`src/rtl/char_receiver_pkg.sv`:
```
// Shared constants, FSM state type and letter-code to ASCII mapping for the
// serial character receiver.
package char_receiver_pkg;

  localparam int        NUM_CHARS  = 26;
  localparam logic [7:0] BLANK_CHAR = 8'h20;
  localparam logic [7:0] ASCII_A    = 8'h41;
  localparam logic [7:0] BAD_CHAR   = 8'h3F;

  typedef enum logic [1:0] {
    ST_IDLE,
    ST_DATA,
    ST_STOP,
    ST_WAIT_IDLE
  } rx_state_t;

  // 0 is a space, 1..26 are 'A'..'Z', anything else is shown as '?'
  function automatic logic [7:0] map_code(input logic [7:0] code);
    logic [7:0] ascii;
    if (code == 8'd0)
      ascii = BLANK_CHAR;
    else if (code <= 8'd26)
      ascii = ASCII_A + code - 8'd1;
    else
      ascii = BAD_CHAR;
    return ascii;
  endfunction

endpackage

```
`src/rtl/char_rx_deser.sv`:
```
// Frame deserialiser: start bit, 8 data bits LSB first, stop bit, one sample
// per cclk. Emits a one-cycle byte_valid pulse for every well-framed byte.
//
// state        | meaning
// -------------+-----------------------------------------------------------
// ST_IDLE      | line idle, waiting for a 0 start bit
// ST_DATA      | capturing data bits 0..7 into shift
// ST_STOP      | expecting stop bit 1; commit on 1, framing error on 0
// ST_WAIT_IDLE | after a framing error, wait for the line to return high
module char_rx_deser
  import char_receiver_pkg::*;
(
  input  logic       cclk,
  input  logic       rstb,
  input  logic       line,
  output logic       byte_valid,
  output logic [7:0] byte_data
);

  rx_state_t  state;
  logic [2:0] bit_cnt;
  logic [7:0] shift;

  always_ff @(posedge cclk or negedge rstb) begin
    if (!rstb) begin
      state      <= ST_IDLE;
      bit_cnt    <= 3'd0;
      shift      <= 8'd0;
      byte_valid <= 1'b0;
      byte_data  <= 8'd0;
    end else begin
      byte_valid <= 1'b0;
      unique case (state)
        ST_IDLE: begin
          if (!line) begin
            state   <= ST_DATA;
            bit_cnt <= 3'd0;
          end
        end
        ST_DATA: begin
          shift[bit_cnt] <= line;
          if (bit_cnt == 3'd7)
            state <= ST_STOP;
          else
            bit_cnt <= bit_cnt + 3'd1;
        end
        ST_STOP: begin
          if (line) begin
            byte_valid <= 1'b1;
            byte_data  <= shift;
            state      <= ST_IDLE;
          end else begin
            state <= ST_WAIT_IDLE;
          end
        end
        ST_WAIT_IDLE: begin
          // a stuck-low line must not be read as an endless run of frames
          if (line)
            state <= ST_IDLE;
        end
        default: state <= ST_IDLE;
      endcase
    end
  end

endmodule

```
`src/rtl/char_receiver.sv`:
```
// Serial character receiver: deserialises frames, maps codes to ASCII and
// appends them to a 26-entry wrapping display buffer.
module char_receiver
  import char_receiver_pkg::*;
(
  input  logic       cclk,
  input  logic       rstb,
  input  logic       inputCharBit,
  output logic [7:0] char0,
  output logic [7:0] char1,
  output logic [7:0] char2,
  output logic [7:0] char3,
  output logic [7:0] char4,
  output logic [7:0] char5,
  output logic [7:0] char6,
  output logic [7:0] char7,
  output logic [7:0] char8,
  output logic [7:0] char9,
  output logic [7:0] char10,
  output logic [7:0] char11,
  output logic [7:0] char12,
  output logic [7:0] char13,
  output logic [7:0] char14,
  output logic [7:0] char15,
  output logic [7:0] char16,
  output logic [7:0] char17,
  output logic [7:0] char18,
  output logic [7:0] char19,
  output logic [7:0] char20,
  output logic [7:0] char21,
  output logic [7:0] char22,
  output logic [7:0] char23,
  output logic [7:0] char24,
  output logic [7:0] char25
);

  localparam logic [4:0] LAST_IDX = 5'(NUM_CHARS - 1);

  logic       byte_valid;
  logic [7:0] byte_data;
  logic [7:0] chars [NUM_CHARS];
  logic [4:0] wptr;

  char_rx_deser u_deser (
    .cclk       (cclk),
    .rstb       (rstb),
    .line       (inputCharBit),
    .byte_valid (byte_valid),
    .byte_data  (byte_data)
  );

  // wrapping overwrites one entry per commit; there is no bulk clear
  always_ff @(posedge cclk or negedge rstb) begin
    if (!rstb) begin
      for (int i = 0; i < NUM_CHARS; i++)
        chars[i] <= BLANK_CHAR;
      wptr <= 5'd0;
    end else if (byte_valid) begin
      chars[wptr] <= map_code(byte_data);
      wptr        <= (wptr == LAST_IDX) ? 5'd0 : wptr + 5'd1;
    end
  end

  assign char0  = chars[0];
  assign char1  = chars[1];
  assign char2  = chars[2];
  assign char3  = chars[3];
  assign char4  = chars[4];
  assign char5  = chars[5];
  assign char6  = chars[6];
  assign char7  = chars[7];
  assign char8  = chars[8];
  assign char9  = chars[9];
  assign char10 = chars[10];
  assign char11 = chars[11];
  assign char12 = chars[12];
  assign char13 = chars[13];
  assign char14 = chars[14];
  assign char15 = chars[15];
  assign char16 = chars[16];
  assign char17 = chars[17];
  assign char18 = chars[18];
  assign char19 = chars[19];
  assign char20 = chars[20];
  assign char21 = chars[21];
  assign char22 = chars[22];
  assign char23 = chars[23];
  assign char24 = chars[24];
  assign char25 = chars[25];

endmodule

```
`config.mk`:
```
export PLATFORM = ihp-sg13g2
export DESIGN_NAME = char_receiver
export DESIGN_NICKNAME = d
export VERILOG_FILES = /design/src/rtl/char_receiver_pkg.sv /design/src/rtl/char_rx_deser.sv /design/src/rtl/char_receiver.sv
export SDC_FILE = /design/constraint.sdc
export NUM_CORES = 1
export LEC_CHECK = 0
export BUFFER_PORTS_ARGS = -buffer_cell sg13g2_buf_2
export CAP_MARGIN = 20
export CORE_MARGIN = 24
export CORE_UTILIZATION = 54
export DETAILED_ROUTE_END_ITERATION = 16
export GPL_TIMING_DRIVEN = 0
export PLACE_DENSITY = 0.83
export SYNTH_ARGS = -nofsm -noshare
export SYNTH_HDL_FRONTEND = slang
export SYNTH_SLANG_ARGS = --single-unit
```
`constraint.sdc`:
```
create_clock -name cclk -period 1.41 [get_ports cclk]
set_clock_uncertainty 0.2 [all_clocks]
set_input_delay 0.282 -clock cclk [delete_from_list [all_inputs] [get_ports cclk]]
set_output_delay 0.282 -clock cclk [all_outputs]
set_load 0.01 [all_outputs]
```
==> results of run 1 <==
worst max-delay path: stages (launching register included):
cell,delay [ns]
dfrbpq_1,0.22
nor4_1,0.21
o21ai_1,0.15
buf_8,0.13
buf_4,0.09
buf_2,0.13
mux2_1,0.14
per-stage QoR:
step	setup WS [ns]	cell area [sq um]	hold WS [ns]	util, %
after floorplan	0.229	16600	0.0920	-
after global placement	-1.73	18300	0.107	61.8
after detailed placement	-0.435	18700	0.109	63.1
after CTS	0.00700	20200	0.0726	68.3
after global routing	-0.00297	20300	0.0867	68.5
final	0.0232	20300	0.0951	68.5
what timing repair did:
action,4_1_cts,5_1_grt
gates resized for setup,26,18
setup buffers,1,0
pin swaps,1,3
endpoints found under the setup margin,194,146
final cells by class:
cell class              count  area share, %
flip-flops and latches    209           50.4
multi-input cells         299           23.5
repair buffers            242           10.6
clock buffers              34           7.06
plain buffers              93           6.55
tie cells                  26          0.929
inverters                  31          0.831
clock inverters             1         0.0268
kinds of logic (layout without fill, tap and decap cells):
| group | Yosys count | after routing | share of synthesized area (%) |
|---|---|---|---|
| compound gates | 19 | 19 | 1.14 |
| simple gates | 80 | 80 | 5.82 |
| buf+inv | 124 | 401 | 8.75 |
| mux | 198 | 198 | 21.8 |
| flops | 209 | 209 | 62.2 |
| xor+xnor | 2 | 2 | 0.176 |
| other cells | 1 | 26 | 0.0441 |
Yosys cell counts, types with 2 or more instances:
cell and n:
nand2b_1 12, nor3_1 6, inv_1 31, a21oi_1 7, buf_1 31, buf_8 25
mux2_1 198, nor4_1 5, o21ai_1 8, nand3_1 3, buf_2 15, nand2_2 2
nor2_1 8, dfrbpq_1 209, nor3_2 17, nand2_1 6, buf_4 22, or2_1 3
nand3b_1 2, nor2b_1 2, nand2b_2 3, a21o_1 2, nor4_2 7
power groups by stage:
stage	logic [mW]	clock network [mW]	registers [mW]
finish	3.28	4.85	9.01
global route	3.56	5.10	9.05
CTS	3.26	4.90	8.99
detailed placement	3.07	0	9.04
global placement	2.71	0	9.07
floorplan	1.86	0	9.02
worst paths after layout:
path                                             startpoint                        endpoint  cells past startpoint
setup / recovery           u_deser.byte_data[6]$_DFFE_PN0P_           char11[0]$_DFFE_PN0P_                      6
hold reg to reg                       char21[3]$_DFFE_PN0P_           char21[3]$_DFFE_PN0P_                      1
hold / removal                                 inputCharBit  u_deser.bit_cnt[2]$_DFFE_PN0P_                      4
setup reg to reg           u_deser.byte_data[6]$_DFFE_PN0P_           char11[0]$_DFFE_PN0P_                      6
max in group asynchronous                              rstb           char12[4]$_DFFE_PN0P_                      6
min in group asynchronous                              rstb           char20[4]$_DFFE_PN0P_                      3
layer usage:
layer / global-route usage, % / vias to the layer above / part of all wire [%]
Metal4: 0.0807 / 5 / 0.82
Metal2: 20.5 / 2573 / 51
Metal5: 0 / - / 0.14
Metal1: - / 2869 / -
Metal3: 14.8 / 47 / 48
==> results.md, run 1 <==
- Register share of total power: 52.5%
- Routed wire length: 33.3 mm
- Worst Hold Class: in2reg
- Startpoint types: flip-flop
- Leakage power: 765 nW
- I/O pins: 211
- Layout fillers: 1231
- Area growth from synthesis to layout: 23.5%
- Ys flop type: dfrbpq_1
- First-pass GRT wire length: 48.1 mm
- Max-cap violations: 0
- DIE AREA: 0.0495 sq mm
- Cells after Synth: 633
- Vias: 5494
- GP Congestion: 0.570
- CTS tree: done
- Largest registers: u_deser.byte_data: 8 flops, u_deser.shift: 8 flops
- Status: complete, no violations
- Final nets: 937
- P per Cell Area: 844 mW/mm^2
- Die height: 223 um
- Critical path type: reg2reg
- Clk buf depth: 3
- Most frequent cells in the layout: buf_2, dfrbpq_1, mux2_1
- Row cnt: 45
- GRT Total Usage: 8.70%
- Synth Warn #: 1
- DRC viols: 0
- Switching power: 3.72 mW
- Post-route ant nets: 0
- Register Area: 0.0102 sq mm
- Flops & latches, synth: 209
- Post-synth top area cell: dfrbpq_1
- Yosys top cell area share: 62.2%
- Minimum clock period after layout: 1.39 ns
- Root Buffer: buf_8
- Clk pwr share: 28.3%
- CTS Buf Count: 32
- TritonCTS sink count: 209
- DP HPWL: 25.7 mm
- Crit-path max FO: 8
- Wire length on Metal2: 17.0 mm
- Vias/cell: 5.88
- Synth area leaders: dfrbpq_1, mux2_1, buf_8
- CP Data Required Time: 1.39 ns
- Die width: 223 um
- N_taps: 0
- Fin. max-slew vios: 0
- Metal4 WL post-DR: 274 um
- ANT cells: 0
- Total Power: 17.1 mW
- Number of DRC markers in iteration 0: 208
- Vias in the first global route: 6047
- Core box area: 0.0296 sq mm
- Starting Density: 55.5%
- Combinational share of power: 19.1%
- Max-fanout violation count: 0
- Period Utilization, post-route: 98.4%
- Synthesized area: 0.0165 sq mm
- Worst-Margin Slew: 0.252 ns
- Reg2Reg Setup Slack: 0.02 ns
- Worst rel slew slack: 89.9%
- Yosys cell types: 32
- Clk Latency, worst-skew pair: 0.30 ns
- Register area share after synthesis: 62.2%
- Fin Setup TNS: 0 ns
- Fmax: 721 MHz
- Finish-stage setup viols: 0
- Finished Layout Cells: 935
- Share of layout cells above drive strength 1: 36.4%
- Metal3 Routed Length: 16.0 mm
- Sw Ratio: 21.7%
- Int Pwr: 13.4 mW
- Most common cell after layout, fill and taps aside: buf_2
- Routed WL per cell: 35.6 um
- Largest net degree at the start of global routing: 9
- Initial antenna violation count: 0
- Setup crit end kind: flip-flop
- I/O Buffers: 184
- H-tree depth: 2
- Peak VDD IR: 26.6 mV
- Multi-input logic area: 0.00478 sq mm
- Fin. Hold Viols: 0
- Crit path DAT: 1.36 ns
- Total global routing overflow: 0
- Hold buffers post-CTS: 0
- Clk slew on worst S/H paths: 0.03 ns
- Mapped Avg Cell Area: 26.0 sq um
- # placed instances: 899
- Pre-antenna DRT Iters: 4
Power figures use the tool's default switching activity.
==> run 2, diff against run 1 <==
- CELL_PAD_IN_SITES_DETAIL_PLACEMENT: default -> 1
- CELL_PAD_IN_SITES_GLOBAL_PLACEMENT: default -> 2
- CORE_UTILIZATION: 54 -> 39
- PLACE_DENSITY: 0.83 -> 0.82
==> run 2 against run 1 <==
Net effect:
- die area is 30% higher
- sequential share of layout area is 0.23 points lower
- sequential cell count stayed put
- cell area is 0.41% higher
- highest routed layer is now Metal4
==> results.md, run 2 (synthesis results as in run 1) <==
- Status: complete, no violations
- Core box area: 0.0411 sq mm
- # placed instances: 899
- Leakage power: 1380 nW
- Multi-input logic area: 0.00478 sq mm
- Vias in the first global route: 6340
- Worst Hold Class: in2reg
- Most frequent CP cell: buf_4
- Hold-critical path depth: 3
- Hold buffers post-CTS: 0
- Sw Ratio: 22.7%
- Number of DRC markers in iteration 0: 187
- Fmax: 743 MHz
- GP Congestion: 0.584
- Fin. Hold Viols: 0
- Total Power: 17.5 mW
- Setup crit end kind: flip-flop
- Combinational share of power: 20.3%
- Fin Setup TNS: 0 ns
- Initial antenna violation count: 0
- Period Utilization, post-route: 95.5%
- Layout fillers: 2448
- Hold WS: 0.104 ns
- WHS Endpoint: u_deser.shift[0]$_DFFE_PN0P_
- Routed WL per cell: 39.5 um
- Critical path's slowest cell: dfrbpq_1
- Slowest stage delay, CP: 0.21 ns
- Int Pwr: 13.5 mW
- WP buf/inv: 5
- Die width: 253 um
- N_taps: 0
- DIE AREA: 0.0642 sq mm
- Max-cap violations: 0
- CP Data Required Time: 1.39 ns
- Root Buffer: buf_8
- H-tree depth: 2
- Starting Density: 40.1%
- CTS Buf Count: 32
- Reg2reg start: wptr[0]$_DFFE_PN0P_
- Die height: 253 um
- Reg2Reg Setup Slack: 0.06 ns
- Register share of total power: 51.4%
- Final nets: 939
- Vias/cell: 5.97
- RSZ-0062 raised after global routing: false
- Startpoint types: flip-flop
- Finished Layout Cells: 937
- Clk pwr share: 28.3%
- Worst reg2reg path endpoint: char14[0]$_DFFE_PN0P_
- Register Area: 0.0102 sq mm
- Routed wire length: 37.0 mm
- Share of layout cells above drive strength 1: 36.4%
- DRC viols: 0
- Most frequent cells in the layout: buf_2, dfrbpq_1, mux2_1
- I/O pins: 211
- Min-delay src: inputCharBit
- P per Cell Area: 857 mW/mm^2
- Post-route ant nets: 0
- Cell Chain, Critical Path: buf_8 -> buf_4 -> buf_4 -> buf_4 -> nor3_2 -> buf_8 -> mux2_1
- Total global routing overflow: 0
- Peak VDD IR: 9.14 mV
- Row cnt: 53
- Worst-Margin Slew: 0.257 ns
- Finish-stage setup viols: 0
- TritonCTS sink count: 209
- GRT Total Usage: 7.48%
- Area growth from synthesis to layout: 24.0%
- Crit path DAT: 1.33 ns
- ANT cells: 0
- Max-fanout violation count: 0
- Crit-path max FO: 8
- Kind of cell adding the most delay to the critical path: buffers and inverters
- Most common cell after layout, fill and taps aside: buf_2
- Clk Latency, worst-skew pair: 0.30 ns
- First-pass GRT wire length: 53.4 mm
- Critical path type: reg2reg
- Largest registers: u_deser.byte_data: 8 flops, u_deser.shift: 8 flops
- Fin. max-slew vios: 0
- Switching power: 3.97 mW
- Minimum clock period after layout: 1.35 ns
- Clk slew on worst S/H paths: 0.03 ns
- Pre-antenna DRT Iters: 4
- I/O Buffers: 184
- Clk buf depth: 3
- DP HPWL: 28.5 mm
- Vias: 5594
- Worst rel slew slack: 89.7%
- CTS tree: done
- R2R cell count: 7
- Largest net degree at the start of global routing: 9
## run 2: cell count changes in the layout (fill, tap and decap cells not counted)
cell / previous run / this run
buf_1: 65 / 62
buf_2: 213 / 212
buf_4: 29 / 31
buf_8: 33 / 37
dfrbpq_1: 205 / 208
dfrbpq_2: 4 / 1
nand2_1: 5 / 6
nand2_2: 3 / 2
## run 2: timing repair
action                                  4_1_cts  5_1_grt
endpoints found under the hold margin         0        0
cloned                                        0        0
gates resized for setup                      33       22
endpoints found under the setup margin      206      212
pin swaps                                     1        3
setup buffers                                 0        3
## run 2: worst max path at each step
stage,startpoint,cells after the start,endpoint
after floorplan,wptr[2]$_DFFE_PN0P_,6,char16[3]$_DFFE_PN0P_
after global placement,rstb,1,char6[0]$_DFFE_PN0P_
after detailed placement,rstb,6,char12[5]$_DFFE_PN1P_
after CTS,rstb,6,char4[3]$_DFFE_PN0P_
after global routing,u_deser.byte_data[1]$_DFFE_PN0P_,6,char2[5]$_DFFE_PN1P_
final,wptr[0]$_DFFE_PN0P_,7,char14[0]$_DFFE_PN0P_
## run 2: layer usage
layer | vias up | GRT usage, % | routed length (um)
Metal5 | - | 0 | 0
Metal4 | 0 | 0 | 139
Metal3 | 19 | 13.3 | 18300
Metal2 | 2707 | 16.9 | 18600
Metal1 | 2868 | - | -
## run 2: layout make-up
type | instances | share of cell area, %
timing repair buffer | 244 | 10.9
sequential | 209 | 50.2
inverter | 31 | 0.827
buffer | 93 | 6.64
tie | 26 | 0.925
clock inverter | 1 | 0.0267
clock buffer | 34 | 7.03
multi-input combinational | 299 | 23.4
## run 2: per-stage QoR
step	setup slack [ns]	util [%]	cell area [sq um]
after global routing	0.000863	49.7	20400
final	0.0634	49.7	20400
after floorplan	0.229	-	16600
after detailed placement	-0.554	45.6	18700
after global placement	-1.87	44.6	18300
after CTS	-0.0564	49.3	20300
## run 2: power groups by stage
stage | clock network (mW) | logic (mW) | registers [mW]
finish | 4.94 | 3.55 | 8.99
detailed placement | 0 | 3.30 | 9.05
floorplan | 0 | 1.86 | 9.02
global route | 5.22 | 3.89 | 9.03
global placement | 0 | 2.91 | 9.08
CTS | 5.00 | 3.48 | 8.98
## run 2: tightest hold or removal path: cells and delay by family
family   cells  cell delay (ns)
mux          1             0.12
buf+inv      2             0.16
==> run 3, diff against run 2 <==
- BUFFER_PORTS_ARGS: -buffer_cell sg13g2_buf_2 -> -buffer_cell sg13g2_buf_1
- PLACE_DENSITY: 0.82 -> 0.8
==> run 3 against run 2 <==
Net effect:
- maximum frequency decreased by 1.2%
- critical endpoint is now char11[5]$_DFFE_PN1P_
- sequential cell count stayed put
- clock power barely moved
- setup slack worse by 0.016 ns
- routed wire length is 2.1% lower
- final cell count stayed put
- hold slack lost 0.0087 ns
==> results.md, run 3 (synthesis results as in run 1) <==
- Most common cell after layout, fill and taps aside: buf_1
- Worst reg2reg path endpoint: char11[5]$_DFFE_PN1P_
- Clk Latency, worst-skew pair: 0.30 ns
- Minimum clock period after layout: 1.36 ns
- Max-fanout violation count: 0
- Die width: 253 um
- Layout fillers: 2465
- CTS Buf Count: 32
- Share of layout cells above drive strength 1: 17.2%
- First-pass GRT wire length: 52.8 mm
- Core box area: 0.0411 sq mm
- Die height: 253 um
- Worst rel slew slack: 90.5%
- P per Cell Area: 866 mW/mm^2
- Vias in the first global route: 6326
- ANT cells: 0
- CP Data Required Time: 1.39 ns
- Total global routing overflow: 0
- Critical path type: reg2reg
- R2R cell count: 6
- Fin. Hold Viols: 0
- Vias/cell: 5.85
- GP Congestion: 0.583
- Number of DRC markers in iteration 0: 176
- Hold-critical path depth: 3
- Worst-Margin Slew: 0.238 ns
- WHS Endpoint: u_deser.shift[7]$_DFFE_PN0P_
- Largest registers: u_deser.byte_data: 8 flops, u_deser.shift: 8 flops
- Vias: 5481
- Starting Density: 40.1%
- I/O Buffers: 184
- Pre-antenna DRT Iters: 4
- Area growth from synthesis to layout: 22.0%
- Period Utilization, post-route: 96.7%
- Initial antenna violation count: 0
- H-tree depth: 2
- Startpoint types: flip-flop
- Largest net degree at the start of global routing: 9
- Reg2reg start: u_deser.byte_data[0]$_DFFE_PN0P_
- Clk slew on worst S/H paths: 0.03 ns
- Fmax: 734 MHz
- Row cnt: 53
- Max-cap violations: 0
- Min-delay src: inputCharBit
- Reg2Reg Setup Slack: 0.05 ns
- Setup crit end kind: flip-flop
- Crit path DAT: 1.34 ns
- Final nets: 939
- DRC viols: 0
- Leakage power: 1390 nW
- Hold WS: 0.0948 ns
- Crit-path max FO: 8
- DIE AREA: 0.0642 sq mm
- CTS tree: done
- Finish-stage setup viols: 0
- GRT Total Usage: 7.33%
- N_taps: 0
- Root Buffer: buf_8
- Most frequent cells in the layout: buf_1, dfrbpq_1, mux2_1
- Post-route ant nets: 0
- Routed WL per cell: 38.7 um
- Worst Hold Class: in2reg
- Post-layout util: 48.9%
- DP HPWL: 28.4 mm
- TritonCTS sink count: 209
- Peak VDD IR: 7.68 mV
- Fin. max-slew vios: 0
- Status: complete, no violations
- Clk buf depth: 3
- Routed wire length: 36.3 mm
- I/O pins: 211
-- run 3: cell count changes in the layout (fill, tap and decap cells not counted), moves of 2 or more --
cell	change
buf_1	+184
buf_2	-182
buf_4	-3
dfrbpq_1	-2
dfrbpq_2	+2
nor2_1	-2
nor2_2	+2
-- run 3: layout make-up --
| cell class | count | area, sq um | area share [%] |
|---|---|---|---|
| Sequential cell | 209 | 10200 | 51.0 |
| Clock inverter | 1 | 5.44 | 0.0271 |
| Clock buffer | 34 | 1430 | 7.14 |
| Timing Repair Buffer | 244 | 1880 | 9.35 |
| Tie cell | 26 | 189 | 0.940 |
| Inverter | 31 | 169 | 0.841 |
| Buffer | 93 | 1370 | 6.81 |
| Multi-Input combinational cell | 299 | 4780 | 23.8 |
-- run 3: how the worst max path moves through the flow --
stage / slack, ns / end / start / cells after the start
floorplan: 0.23 / char16[3]$_DFFE_PN0P_ / wptr[2]$_DFFE_PN0P_ / 6
global placement: -4.25 / char8[2]$_DFFE_PN0P_ / rstb / 1
detailed placement: -0.47 / u_deser.byte_data[6]$_DFFE_PN0P_ / rstb / 6
CTS: 0.006 / char2[1]$_DFFE_PN0P_ / rstb / 5
global route: -0.01 / char22[1]$_DFFE_PN0P_ / u_deser.byte_data[1]$_DFFE_PN0P_ / 6
finish: 0.05 / char11[5]$_DFFE_PN1P_ / u_deser.byte_data[0]$_DFFE_PN0P_ / 6
-- run 3: timing repair --
item                       4_1_cts  5_1_grt
pin swaps                        1        6
setup buffers                    0        4
gates cloned                     0        0
gates resized for setup         31       26
setup endpoints to repair      208      189
hold buffers                     0        0
-- run 3: worst max-delay path, stage by stage, from the launching register on --
cell      delay, ns
dfrbpq_1       0.22
a21o_1         0.13
a221oi_1       0.22
buf_8          0.16
buf_8          0.08
buf_2          0.12
mux2_1         0.12
-- run 3: metrics by stage --
| step | power (mW) | TNS [ns] | worst slack, ns | instance area [sq um] | cells |
|---|---|---|---|---|---|
| 3_3_place_gp | 12.0 | -870.03 | -4.25 | 18000 | 842 |
| 3_5_place_dp | 12.3 | -49.48 | -0.468 | 18400 | 898 |
| 5_1_grt | 18.1 | -0.0148 | -0.0119 | 20100 | 937 |
| 6_report | 17.4 | 0 | 0.0471 | 20100 | 937 |
| 2_1_floorplan | 10.9 | 0 | 0.229 | 16600 | 658 |
| 4_1_cts | 17.4 | 0 | 0.00571 | 19900 | 933 |
-- run 3: power breakdown --
part | switching, mW | internal, mW | total (mW)
Sequential | 0.232 | 8.76 | 8.99
Combinational | 1.99 | 1.46 | 3.45
Clock | 1.71 | 3.23 | 4.94
-- run 3: routing by layer --
| metal | track usage [%] | wire (um) |
|---|---|---|
| Metal5 | 0 | 0 |
| Metal3 | 12.9 | 17800 |
| Metal4 | 0.0536 | 202 |
| Metal2 | 16.7 | 18300 |
